File: src/rtl/pc_ir_unit.sv
`default_nettype none
// ============================================================================
// Module      : pc_ir_unit
// Description : Program-control register block downstream of the CPU
//               controller FSM. Holds the program counter (PC), instruction
//               register (IR) and data address register (DAR), selects the
//               RAM address and decodes the IR into FSM/datapath fields.
// Ports       : clk, reset            - clock, synchronous active-high reset
//               load_pc, pc_sel       - PC write enable, one-hot PC source
//               addr_sel              - 1: mem_addr=PC, 0: mem_addr=DAR
//               load_ir, load_addr    - IR / DAR write enables
//               nsel                  - one-hot register-number select
//               mem_data              - RAM read data (IR source)
//               datapath_out          - datapath result (PC / DAR source)
//               mem_addr, pc, ir      - RAM address, current PC and IR
//               opcode, op, cond      - decoded fields back to the FSM
//               readnum, writenum     - selected register number
//               shift, alu_op         - datapath control fields
//               sximm5, sximm8        - sign-extended immediates
//               pc_err                - sticky illegal pc_sel flag
// Revision    : 1.0 - initial release
// ============================================================================
module pc_ir_unit #(
  parameter int PC_W = 9,
  parameter int IR_W = 16
) (
  input  logic            clk,
  input  logic            reset,
  input  logic            load_pc,
  input  logic [3:0]      pc_sel,
  input  logic            addr_sel,
  input  logic            load_ir,
  input  logic            load_addr,
  input  logic [2:0]      nsel,
  input  logic [IR_W-1:0] mem_data,
  input  logic [IR_W-1:0] datapath_out,
  output logic [PC_W-1:0] mem_addr,
  output logic [PC_W-1:0] pc,
  output logic [IR_W-1:0] ir,
  output logic [2:0]      opcode,
  output logic [1:0]      op,
  output logic [2:0]      cond,
  output logic [2:0]      readnum,
  output logic [2:0]      writenum,
  output logic [1:0]      shift,
  output logic [1:0]      alu_op,
  output logic [IR_W-1:0] sximm5,
  output logic [IR_W-1:0] sximm8,
  output logic            pc_err
);

  localparam logic [2:0] c_OPC_LDR = 3'b011;
  localparam logic [2:0] c_OPC_STR = 3'b100;

  logic [PC_W-1:0] r_pc;
  logic [IR_W-1:0] r_ir;
  logic [PC_W-1:0] r_dar;
  logic            r_pc_err;

  logic [PC_W-1:0] w_pc_next;
  logic            w_pc_sel_bad;
  logic [IR_W-1:0] w_sximm8;

  // Upper datapath bits never address the 512-word RAM.
  logic w_unused_dp;
  assign w_unused_dp = &{1'b0, datapath_out[IR_W-1:PC_W]};

  assign w_sximm8 = {{(IR_W-8){r_ir[7]}}, r_ir[7:0]};

  // Next PC from pre-edge PC and IR; anything other than exactly one-hot is
  // flagged and leaves the PC unchanged.
  always_comb begin
    w_pc_next    = r_pc;
    w_pc_sel_bad = 1'b0;
    case (pc_sel)
      4'b1000: w_pc_next = '0;
      4'b0100: w_pc_next = datapath_out[PC_W-1:0];
      4'b0010: w_pc_next = r_pc + w_sximm8[PC_W-1:0];
      4'b0001: w_pc_next = r_pc + PC_W'(1);
      default: w_pc_sel_bad = 1'b1;
    endcase
  end

  always_ff @(posedge clk) begin
    if (reset) begin
      r_pc     <= '0;
      r_ir     <= '0;
      r_dar    <= '0;
      r_pc_err <= 1'b0;
    end else begin
      if (load_pc) begin
        r_pc <= w_pc_next;
        if (w_pc_sel_bad) begin
          r_pc_err <= 1'b1;
        end
      end
      if (load_ir) begin
        r_ir <= mem_data;
      end
      if (load_addr) begin
        r_dar <= datapath_out[PC_W-1:0];
      end
    end
  end

  assign mem_addr = addr_sel ? r_pc : r_dar;
  assign pc       = r_pc;
  assign ir       = r_ir;
  assign pc_err   = r_pc_err;

  // Instruction decode
  assign opcode = r_ir[15:13];
  assign op     = r_ir[12:11];
  assign cond   = r_ir[10:8];
  assign alu_op = r_ir[12:11];
  assign sximm5 = {{(IR_W-5){r_ir[4]}}, r_ir[4:0]};
  assign sximm8 = w_sximm8;

  always_comb begin
    readnum = 3'b000;
    case (nsel)
      3'b100:  readnum = r_ir[10:8];
      3'b010:  readnum = r_ir[7:5];
      3'b001:  readnum = r_ir[2:0];
      default: readnum = 3'b000;
    endcase
  end

  assign writenum = readnum;

  // LDR/STR reuse ir[4:3] as part of imm5, so no shift is applied for them.
  assign shift = ((opcode == c_OPC_LDR) || (opcode == c_OPC_STR)) ? 2'b00 : r_ir[4:3];

endmodule
`default_nettype wire

File: config.mk
export PLATFORM = ihp-sg13g2
export DESIGN_NAME = pc_ir_unit
export DESIGN_NICKNAME = d
export VERILOG_FILES = /design/src/rtl/pc_ir_unit.sv
export SDC_FILE = /design/constraint.sdc
export NUM_CORES = 1
export LEC_CHECK = 0
export ABC_AREA = 1
export BUFFER_PORTS_ARGS = -buffer_cell sg13g2_buf_2
export CORE_MARGIN = 22
export CORE_UTILIZATION = 47
export CTS_CLUSTER_DIAMETER = 40
export DETAILED_ROUTE_END_ITERATION = 7
export GPL_TIMING_DRIVEN = 0
export HOLD_SLACK_MARGIN = 0.06
export PLACE_DENSITY = 0.92
export SYNTH_ARGS = -nofsm -noshare
export SYNTH_HDL_FRONTEND = slang
export SYNTH_SLANG_ARGS = --single-unit
export TNS_END_PERCENT = 10
File: constraint.sdc
create_clock -name clk -period 2 [get_ports clk]
set_clock_uncertainty 0.15 [all_clocks]
set_input_delay 0.4 -clock clk [delete_from_list [all_inputs] [get_ports clk]]
set_output_delay 0.4 -clock clk [all_outputs]
set_load 0.05 [all_outputs]
==> key figures, run 1 <==
Status
  – Outcome: finished clean

Global routing
  – Vias in the first global route: 2491
  – Initial antenna violation count: 0
  – Global-route wire length before repair: roughly 17000 um
  – Grt ovf: 0
  – GRT Util Overall: approximately 8.6%
  – Pin count of the biggest net entering global routing: 9

Drt
  – Final WL: 11700 um
  – DRT Pass-1 Iters: 4
  – WL/cell: ~23 um
  – Vias per Instance: between 5 and 6
  – Drt drc: 0
  – Iter 0 DRT Violations: between 150 and 200
  – Overall via count from detail_route: roughly 2500
  – Routed Antenna Nets: 0

Yosys
  – Gate Count Post-Synth: 313
  – Sequential area share after synthesis: a little over two fifths
  – Yosys reg bits: 35
  – Synth warnings: 1
  – Mean post-synth cell area: roughly 13 um2
  – Netlist cell types: 21
  – Area of the mapped netlist: between 4000 and 5000 um2

Floorplan
  – Chip height: ~140 um
  – I/O pin count: 130
  – Initial Util: between 40% and 50%
  – Row count: 24
  – Tapcells: 0
  – Die X: around 140 um
  – Die area: about 19000 um2
  – Core Box Area: about 8400 um2

Timing
  – Period utilization: 93.5%
  – Highest clock rate: 535 MHz
  – Hold Vio Cnt, Final: 0
  – Slew margin rel.: 91.9%
  – RSZ-0062 raised after global routing: no
  – Max-fanout violation count: 0
  – Hold slack final: between 100 and 150 ps
  – Setup WS post-layout: approximately 130 ps
  – Slew @ Worst Pin: 202 ps
  – Setup_tns: 0 ps
  – Tmin final: approximately 1900 ps
  – # setup viols final: 0
  – Slew Viols, Final: 0

Hold path
  – HP Class: primary input to register

Final layout
  – Area Overhead vs Synth: 41.5%
  – Util after Layout: 67.9%
  – Share of cells above drive strength 1: between 20% and 30%
  – Post-route insts no fill: around 500
  – NumNets Final: ~550
  – Antenna Diode Count: 0

Critical path
  – WP data arrival: 1810 ps
  – Crit path max fanout: 8
  – Critical Path Start Type: primary input
  – Worst Setup End Kind: register
  – Req. time, crit path: roughly 1900 ps
  – CP Class: primary input to register

Clocking
  – Hold buffer count at cts: 0
  – # clock sinks: 35
  – Clk root buf: buf_4
  – CTS buffer count: 9
  – Htree depth: 3
  – Clock-pin transition on the worst setup and hold timing paths: around 40 ps
  – Clock buffer depth: 2
  – Worst skew pair latency: roughly 220 ps
  – CTS tree: built

Power and ir drop
  – Cell leakage power: roughly 0.20 uW
  – Peak VDD IR: between 4 and 5 mV
  – Pwr per Cell Area: between 300 and 400 nW/um2

Place
  – GPL Wtd Cong: between 0.5 and 0.6
  – Post-DP HPWL: 9910 um
  – Placed cell count: approximately 490
  – Pre-CTS setup slack: -140 ps
  – IO Port Bufs: ~120

Flow run
  – Number of max-cap violations: 0
## worst max-delay path, cell delays in order
cell and delay [ps]:
buf_2 70, nor2_2 90, nand2_2 90, buf_4 100
buf_1 130, nand3_1 90, nor2b_2 160, nand2_2 70
nand2_2 50, nand2_2 50, nand2_2 50, nand2_2 50
nand2_2 50, nand2_2 50, nand3_1 60, nand2_1 60
nand2_1 40, nand3_1 60, a21oi_1 70
## state kept, by name (all words and copies together), names as in the netlist
register and flops:
ir 16, pc 9, r_dar 9, pc_err 1
## cell usage in the layout (no fill, tap or decap), types with 2 or more instances in the layout
cell      instances
o21ai_1          50
nand4_1           9
buf_1            77
nor2b_1           5
nand3_1          15
xnor2_1           2
inv_1            43
a21oi_1          57
dfrbpq_1         35
nand2_2          11
nor2_1            6
tiehi            35
buf_2           121
buf_4            10
nand2_1          20
## cell usage after synthesis
| master | number | area [um2] |
|---|---|---|
| a21oi_1 | 57 | 517 |
| nand3_1 | 15 | 136 |
| nor3_1 | 1 | 9.07 |
| dfrbpq_1 | 35 | 1710 |
| or2_1 | 1 | 9.07 |
| buf_4 | 1 | 14.5 |
| inv_2 | 1 | 7.26 |
| nor2_1 | 6 | 43.5 |
| nand4_1 | 9 | 98.0 |
| nand2b_1 | 1 | 9.07 |
| a221oi_1 | 1 | 14.5 |
| nand2_2 | 11 | 120 |
| nor2b_1 | 6 | 54.4 |
| xnor2_1 | 2 | 29.0 |
| o21ai_1 | 50 | 454 |
| nand2_1 | 20 | 145 |
| nand3b_1 | 1 | 12.7 |
| nor2_2 | 1 | 10.9 |
| inv_1 | 38 | 207 |
| buf_1 | 55 | 399 |
| tiehi | 1 | 7.26 |
## worst paths after layout
kind / from / to / slack [ps] / cells past startpoint
worst max-delay path: pc_sel[2] / pc[8] / 130 / 19
worst min-delay path: reset / pc_err / 150 / 2
worst max register to register: ir[0] / pc[8] / 280 / 18
worst min register to register: r_dar[6] / r_dar[6] / 150 / 2
## layout make-up
| cell class | instances | area [um2] |
|---|---|---|
| Clock buffer | 9 | 131 |
| Sequential cell | 35 | 1710 |
| Multi-Input combinational cell | 182 | 1670 |
| Buffer | 56 | 414 |
| Timing Repair Buffer | 143 | 1260 |
| Fill cell | 456 | 2680 |
| Inverter | 39 | 214 |
| Clock inverter | 5 | 27.2 |
| Tie cell | 35 | 254 |
## metal layers
metal / routed length [um] / GRT usage [%]
Metal2: 6440 / 23.2
Metal3: 4840 / 12.6
Metal5: 0 / 0
Metal4: 388 / 0
## repair_timing
item	in CTS	in global routing
resized for setup	0	1
setup buffers	0	3
setup endpoints to repair	0	2
## logic make-up (layout without fill, tap and decap cells)
logic type | after synthesis | in the layout | synth area share (%)
AOI/OAI and AO/OA | 108 | 108 | 24.6
xor gates and xnor gates | 2 | 2 | 0.724
buffers and inverters | 95 | 252 | 15.6
DFF | 35 | 35 | 42.7
other | 1 | 35 | 0.181
and+or+nand+nor | 72 | 72 | 16.1
## report_power, final
group          internal [uW]  switching [uW]  total, uW
Clock                    172             168        340
Combinational            134             327        461
Sequential               997            28.7       1030
## metrics by stage
stage	power (uW)	cell area, um2
6_report	1830	5680
5_1_grt	1900	5680
3_3_place_gp	1470	5360
2_1_floorplan	1330	4260
4_1_cts	1840	5650
3_5_place_dp	1500	5490
Power figures use the tool's default switching activity.
==> inputs of run 2 (changes only) <==
==> config.mk (replaced) <==
export PLATFORM = ihp-sg13g2
export DESIGN_NAME = pc_ir_unit
export DESIGN_NICKNAME = d
export VERILOG_FILES = /design/src/rtl/pc_ir_unit.sv
export SDC_FILE = /design/constraint.sdc
export NUM_CORES = 1
export LEC_CHECK = 0
export BUFFER_PORTS_ARGS = -buffer_cell sg13g2_buf_2
export CORE_MARGIN = 22
export CORE_UTILIZATION = 44
export CTS_CLUSTER_DIAMETER = 40
export DETAILED_ROUTE_END_ITERATION = 7
export GPL_TIMING_DRIVEN = 0
export PLACE_DENSITY = 0.85
export SYNTH_ARGS = -nofsm -noshare
export SYNTH_HDL_FRONTEND = slang
export SYNTH_SLANG_ARGS = --single-unit
export TNS_END_PERCENT = 10
==> run 2 against run 1 <==
Against the previous run:
- clock-buffer cell count unchanged
- first-iteration DRC count is 3.0% lower
- hold slack got worse by 5.5 ps
- largest power group unchanged
- core utilization shrank 6.6 points
- sequential share of layout area down 3.8 points
- die area up 18%
- highest routed layer is now Metal5
- global-route usage is 0.28 points lower
- combinational power is 8.0% lower
==> key figures, run 2 <==
Global routing
  – Vias in the first global route: 2891 (+16%)
  – Initial antenna violation count: 0 (unchanged)
  – Grt ovf: 0 (unchanged)
  – Pin count of the biggest net entering global routing: 9 (unchanged)
  – Global-route wire length before repair: 20400 um (+20%)
  – GRT Util Overall: 8.33% (-0.28 points)

Final layout
  – Final Instance Area: 6490 um2 (+14%)
  – Commonest non-fill, non-tap cells in the layout: buf_2, buf_1, a21oi_1
  – NumNets Final: 607 (+11%)
  – Max FFs per register: 16 (unchanged)
  – Area Overhead vs Synth: 36.7%
  – Sequential cell area: 1710 um2 (unchanged)
  – Commonest non-fill, non-tap cell in the layout: buf_2
  – Antenna Diode Count: 0 (unchanged)
  – Share of cells above drive strength 1: 24.2% (-4.5 points)
  – Area of the multi-input gates: 2450 um2 (+47%)
  – FILL cells: 606 (+33%)

Yosys
  – Gate Count Post-Synth: 363 (+16%)
  – Netlist cell types: 32 (+52%)
  – Main synth FF type: dfrbpq_1
  – Post-synth top area share: 36.1% (-6.6 points)
  – Top-count cell post-synth: buf_1
  – Synth warnings: 1 (unchanged)
  – Top cells by area, synth: dfrbpq_1, buf_1, a21oi_1, nand2_1, nand2b_1
  – Mean post-synth cell area: 13.1 um2 (+2.0%)
  – Yosys reg bits: 35 (unchanged)
  – List of most frequent post-synthesis cells: buf_1, a21oi_1, nand2_1, dfrbpq_1, nand2b_1
  – Area of the mapped netlist: 4750 um2 (+18%)
  – Yosys top cell by area: dfrbpq_1
  – Sequential area share after synthesis: 36.1% (-6.6 points)

Timing
  – Highest clock rate: 517 MHz (-3.4%)
  – Hold Vio Cnt, Final: 0 (unchanged)
  – Max-fanout violation count: 0 (unchanged)
  – Slew margin rel.: 85.3% (-6.6 points)
  – Slew Viols, Final: 0 (unchanged)
  – Slew @ Worst Pin: 367 ps (+165 ps)
  – Period utilization: 96.7% (+3.3 points)
  – # setup viols final: 0 (unchanged)
  – Tmin final: 1930 ps (+65.0 ps)
  – Setup WS post-layout: 65.6 ps (-65.0 ps)

Power and ir drop
  – Cell leakage power: 0.286 uW (+44%)
  – Pwr Total: 1770 uW (-3.2%)
  – Peak VDD IR: 2.38 mV (-42%)
  – Pwr per Cell Area: 273 nW/um2 (-15%)

Critical path
  – CP Class: primary input to register
  – CP Buf/Inv Count: 4 (+1)
  – RR Endpoint: pc[6]
  – Worst r2r src: ir[0]
  – Largest delay contributor family on the critical path: simple AND/OR/NAND/NOR gates
  – Worst r2r path cells: 11 (-7)
  – Worst Setup SP: pc_sel[0]
  – Crit path max-delay cell type: nor2b_2
  – Max incr delay on CP: 200 ps (+40 ps)
  – Req. time, crit path: 1940 ps (about the same)
  – Worst Setup End Kind: register
  – Critical Path Start Type: primary input
  – WP data arrival: 1880 ps (+70 ps)
  – WP depth: 12 (-7)
  – Crit path cell chain: buf_2 -> nor2b_2 -> a221oi_1 -> a221oi_1 -> buf_2 -> a21o_2 -> buf_8 -> nand3_1 -> buf_1 -> a21oi_1 -> or3_1 -> nand3_1
  – Worst Setup EP: pc[6]
  – Crit path max fanout: 7 (-1)
  – R2r setup slk: 80 ps (-200 ps)

Floorplan
  – Chip height: 148 um (+8.4%)
  – Tapcells: 0 (unchanged)
  – Initial Util: 44.9% (-3.1 points)
  – Core Box Area: 10600 um2 (+27%)
  – Die area: 21900 um2 (+18%)
  – Row count: 27 (+13%)
  – Die X: 148 um (+8.4%)
  – I/O pin count: 130 (unchanged)

Drt
  – DRT Pass-1 Iters: 4 (unchanged)
  – Final WL: 13700 um (+17%)
  – WL/cell: 24.2 um (+4.7%)
  – Iter 0 DRT Violations: 161 (-3.0%)
  – Vias per Instance: 5.35 (+5.7%)
  – Drt drc: 0 (unchanged)
  – Overall via count from detail_route: 3020 (+18%)
  – Routed Antenna Nets: 0 (unchanged)

Place
  – IO Port Bufs: 119 (-1.7%)
  – Post-DP HPWL: 11400 um (+15%)
  – Placed Instance Area: 6270 um2 (+14%)
  – GPL Wtd Cong: 0.551 (about the same)
  – Pre-CTS setup slack: -166 ps (-26.0 ps)

Clocking
  – Clk root buf: buf_4
  – Htree depth: 3 (unchanged)
  – CTS buffer count: 9 (unchanged)
  – Worst skew pair latency: 220 ps (about the same)
  – CTS tree: built
  – Hold buffer count at cts: 0 (unchanged)
  – Clock buffer depth: 2 (unchanged)
  – # clock sinks: 35 (unchanged)
  – Clock-pin transition on the worst setup and hold timing paths: 40 ps (about the same)

Hold path
  – HP Class: register to register
  – Hold path start: pc_err

Flow run
  – Number of max-cap violations: 0 (unchanged)

Status
  – Outcome: finished clean
==> run 2: cell count changes in the layout (fill, tap and decap cells not counted), moves of 11 or more <==
cell      before  now
a21oi_1       57   44
buf_1         77   93
inv_1         43   21
mux2_1         0   12
nand2_1       20   41
nand2_2       11    0
nand2b_1       1   28
nor2_1         6   17
o21ai_1       50   24
==> run 2: cell type report <==
| type | instances | share of cell area (%) |
|---|---|---|
| buffer | 63 | 7.44 |
| clock buffer | 9 | 2.01 |
| clock inverter | 5 | 0.419 |
| inverter | 16 | 1.34 |
| multi-input combinational | 248 | 37.8 |
| sequential | 35 | 26.4 |
| tie | 35 | 3.91 |
| timing repair buffer | 154 | 20.6 |
==> run 2: power by group <==
part | internal (uW) | switching [uW]
combinational | 142 | 282
sequential | 985 | 20.9
clock | 172 | 166
total | 1300 | 469
==> run 2: cells by family (layout without fill, tap and decap cells) <==
group	count (synthesis)	after routing	synth area share [%]
other	1	35	0.153
and+or+nand+nor	134	134	24.7
xor gates and xnor gates	8	8	2.45
muxes	12	12	4.59
AOI/OAI and AO/OA	94	94	20.0
DFF	35	35	36.1
buffers and inverters	79	247	12.0
==> run 2: worst min-delay path, cell delays in order (launching register included) <==
cell and delay, ps:
dfrbpq_1 180, a21oi_1 50, nor2_1 30
==> run 2: how the worst min path moves through the flow <==
stage	to	depth (start not counted)
floorplan	r_dar[0]	2
global placement	pc_err	2
detailed placement	pc_err	2
CTS	pc_err	2
global route	pc[2]	2
finish	pc_err	2
==> run 2: through the flow <==
stage / utilization [%] / setup TNS (ps) / hold WS (ps) / instances
floorplan: - / 0 / 133 / 397
global placement: 57.4 / -296 / 127 / 516
detailed placement: 59.2 / -377 / 130 / 543
CTS: 60.7 / 0 / 140 / 557
global route: 61.3 / -17.4 / 168 / 565
finish: 61.3 / 0 / 140 / 565
==> run 2: repair_timing <==
action,in CTS,in global routing
gates resized for setup,0,2
endpoints found under the setup margin,0,4
setup buffers,0,8
==> run 2: layer usage <==
layer   vias to the layer above  wire (um)  track usage, %  part of all wire [%]
Metal4                        3        744           0.150                   5.4
Metal2                     1313       7950            24.1                    58
Metal3                      109       4980            10.8                    36
Metal5                        -         29               0                  0.21
Metal1                     1595          -               -                     -
==> inputs of run 3 (changes only) <==
--- a/config.mk
+++ b/config.mk
@@ -5,8 +5,9 @@
 export SDC_FILE = /design/constraint.sdc
 export NUM_CORES = 1
 export LEC_CHECK = 0
+export ABC_CLOCK_PERIOD_IN_PS = 2000
 export BUFFER_PORTS_ARGS = -buffer_cell sg13g2_buf_2
-export CORE_MARGIN = 22
+export CORE_MARGIN = 30
 export CORE_UTILIZATION = 44
 export CTS_CLUSTER_DIAMETER = 40
 export DETAILED_ROUTE_END_ITERATION = 7
==> run 3 against run 2 <==
Against the previous run:
- clock power rose by 2%
- final cell count rose by 1.4%
- via count rose by 3.9%
- clock-buffer cell count did not move
- setup slack got worse by 22 ps
- combinational power rose by 2%
- critical path depth did not move
- register-to-register slack improved by 30 ps
- sequential share of layout area fell by 0.36 points
==> key figures, run 3 (synthesis gave the netlist of run 2 again) <==
Timing
  – Slew @ Worst Pin: 350 ps (-17.4 ps)
  – Slew Viols, Final: 0 (unchanged)
  – Hold Vio Cnt, Final: 0 (unchanged)
  – Highest clock rate: 511 MHz (-1.1%)
  – Setup_tns: 0 ps (unchanged)
  – Max-fanout violation count: 0 (unchanged)
  – # setup viols final: 0 (unchanged)
  – Period utilization: 97.8% (+1.1 points)
  – Slew margin rel.: 86.0% (+0.69 points)
  – Tmin final: 1960 ps (+21.8 ps)

Critical path
  – Worst r2r path cells: 13 (+2)
  – WP depth: 12 (unchanged)
  – Crit path max fanout: 7 (unchanged)
  – CP Buf/Inv Count: 4 (unchanged)
  – Crit path max-delay cell type: nor2b_2
  – Worst r2r src: pc[0]
  – Crit path cell chain: buf_2 -> nor2b_2 -> a21oi_2 -> a221oi_1 -> buf_2 -> a21o_2 -> buf_8 -> nand3_1 -> buf_1 -> a21oi_1 -> or3_1 -> nand3_1
  – Critical Path Start Type: primary input
  – Req. time, crit path: 1940 ps (about the same)
  – R2r setup slk: 110 ps (+30 ps)
  – Worst Setup SP: pc_sel[0]
  – Max incr delay on CP: 190 ps (about the same)
  – Largest delay contributor family on the critical path: simple AND/OR/NAND/NOR gates
  – CP Class: primary input to register
  – Worst Setup EP: pc[6]
  – WP data arrival: 1900 ps (+20 ps)
  – RR Endpoint: pc[6]
  – Worst Setup End Kind: register

Global routing
  – Global route hottest layer: Metal2
  – Vias in the first global route: 2998 (+3.7%)
  – GRT Util Overall: 7.28% (-1.0 points)
  – Initial antenna violation count: 0 (unchanged)
  – Grt ovf: 0 (unchanged)
  – Metal3 Usage GRT: 9.80% (-0.96 points)
  – Pin count of the biggest net entering global routing: 9 (unchanged)
  – Global-route wire length before repair: 21600 um (+5.7%)
  – Metal4 GRT Util: 0.118% (-0.031 points)
  – Grt Metal2 use: 20.4% (-3.7 points)

Floorplan
  – Initial Util: 45.1% (+0.21 points)
  – Chip height: 164 um (+11%)
  – Tapcells: 0 (unchanged)
  – Row count: 27 (unchanged)
  – Die X: 164 um (+11%)
  – Die area: 26900 um2 (+23%)
  – I/O pin count: 130 (unchanged)
  – Core Box Area: 10500 um2 (-0.46%)

Drt
  – WL Metal2: 8540 um (+7.4%)
  – Routed Antenna Nets: 0 (unchanged)
  – DRT Pass-1 Iters: 4 (unchanged)
  – Metal3 WL post-DR: 5510 um (+11%)
  – Final WL: 14900 um (+8.7%)
  – Vias per Instance: 5.48 (+2.5%)
  – Iter 0 DRT Violations: 223 (+39%)
  – Metal4 wire length: 800 um (+7.5%)
  – WL/cell: 26.0 um (+7.1%)
  – Drt drc: 0 (unchanged)
  – Overall via count from detail_route: 3139 (+3.9%)

Place
  – Placed cell count: 543 (unchanged)
  – GPL Wtd Cong: 0.557 (+1.0%)
  – IO Port Bufs: 119 (unchanged)
  – Post-DP HPWL: 12300 um (+7.8%)

Clocking
  – Clock buffer depth: 2 (unchanged)
  – Hold buffer count at cts: 0 (unchanged)
  – Clk root buf: buf_4
  – Clock-pin transition on the worst setup and hold timing paths: 40 ps (about the same)
  – CTS tree: built
  – # clock sinks: 35 (unchanged)
  – CTS buffer count: 9 (unchanged)
  – Htree depth: 3 (unchanged)
  – Worst skew pair latency: 220 ps (about the same)

Flow run
  – Number of max-cap violations: 0 (unchanged)

Final layout
  – Share of cells above drive strength 1: 24.6% (+0.36 points)
  – Commonest non-fill, non-tap cell in the layout: buf_2
  – Antenna Diode Count: 0 (unchanged)
  – NumNets Final: 615 (+1.3%)
  – FILL cells: 589 (-2.8%)
  – Max FFs per register: 16 (unchanged)
  – Commonest non-fill, non-tap cells in the layout: buf_2, buf_1, a21oi_1
  – Area Overhead vs Synth: 38.7%
  – Post-route insts no fill: 573 (+1.4%)

Hold path
  – HP Class: register to register
  – Hold path start: pc_err

Power and ir drop
  – Peak VDD IR: 5.30 mV (+120%)
  – Pwr per Cell Area: 271 nW/um2 (-0.69%)
  – Cell leakage power: 0.281 uW (-1.6%)

Status
  – Outcome: finished clean
run 3: cell types whose count changed in the layout (fill, tap and decap cells not counted), sizes merged:
cell	previous run	this run
buf	226	234
run 3: layout make-up:
cell class / instances / area [um2] / area share [%]
buffer: 63 / 483 / 7.33
sequential: 35 / 1720 / 26.1
tie: 35 / 254 / 3.86
inverter: 16 / 87.1 / 1.32
clock inverter: 5 / 27.2 / 0.413
multi-input combinational: 248 / 2460 / 37.4
timing repair buffer: 162 / 1420 / 21.6
clock buffer: 9 / 131 / 1.98
run 3: routing by layer:
layer | vias up | share of wire, %
Metal1 | 1610 | -
Metal2 | 1401 | 57
Metal3 | 126 | 37
Metal4 | 2 | 5.4
Metal5 | - | 0.24
run 3: what timing repair did:
action                                  in CTS  in global routing
pin swaps                                    1                  8
endpoints found under the setup margin       2                  3
gates resized for setup                      1                  9
setup buffers                                4                 12
run 3: how the worst min path moves through the flow:
stage                     slack (ps)  cells after the start       end
after floorplan                  130                      2  r_dar[0]
after global placement           120                      2    pc_err
after detailed placement         130                      2    pc_err
after CTS                        140                      2    pc_err
after global routing             150                      2    pc_err
final                            140                      2    pc_err
run 3: report_power, final:
| part | total [uW] | switching [uW] | internal, uW |
|---|---|---|---|
| Clock | 345 | 172 | 172 |
| Combinational | 431 | 286 | 145 |
| Sequential | 1010 | 21.8 | 986 |
| Total | 1780 | 480 | 1300 |
run 3: tightest hold or removal path: cells and delay by family (launching register included):
kind            cells  cell delay, ps
compound gates      1              40
simple gates        1              30
flops               1             180
run 3: per-stage QoR:
step	hold WS, ps	total power [uW]	setup slack (ps)	util [%]	instance area, um2
6_report	135	1780	43.8	62.5	6580
5_1_grt	152	1850	-19.5	62.5	6580
4_1_cts	137	1780	17.1	61.3	6460
3_5_place_dp	125	1440	-232	59.5	6270
3_3_place_gp	122	1420	-148	57.7	6070
2_1_floorplan	133	1290	90.1	-	4990
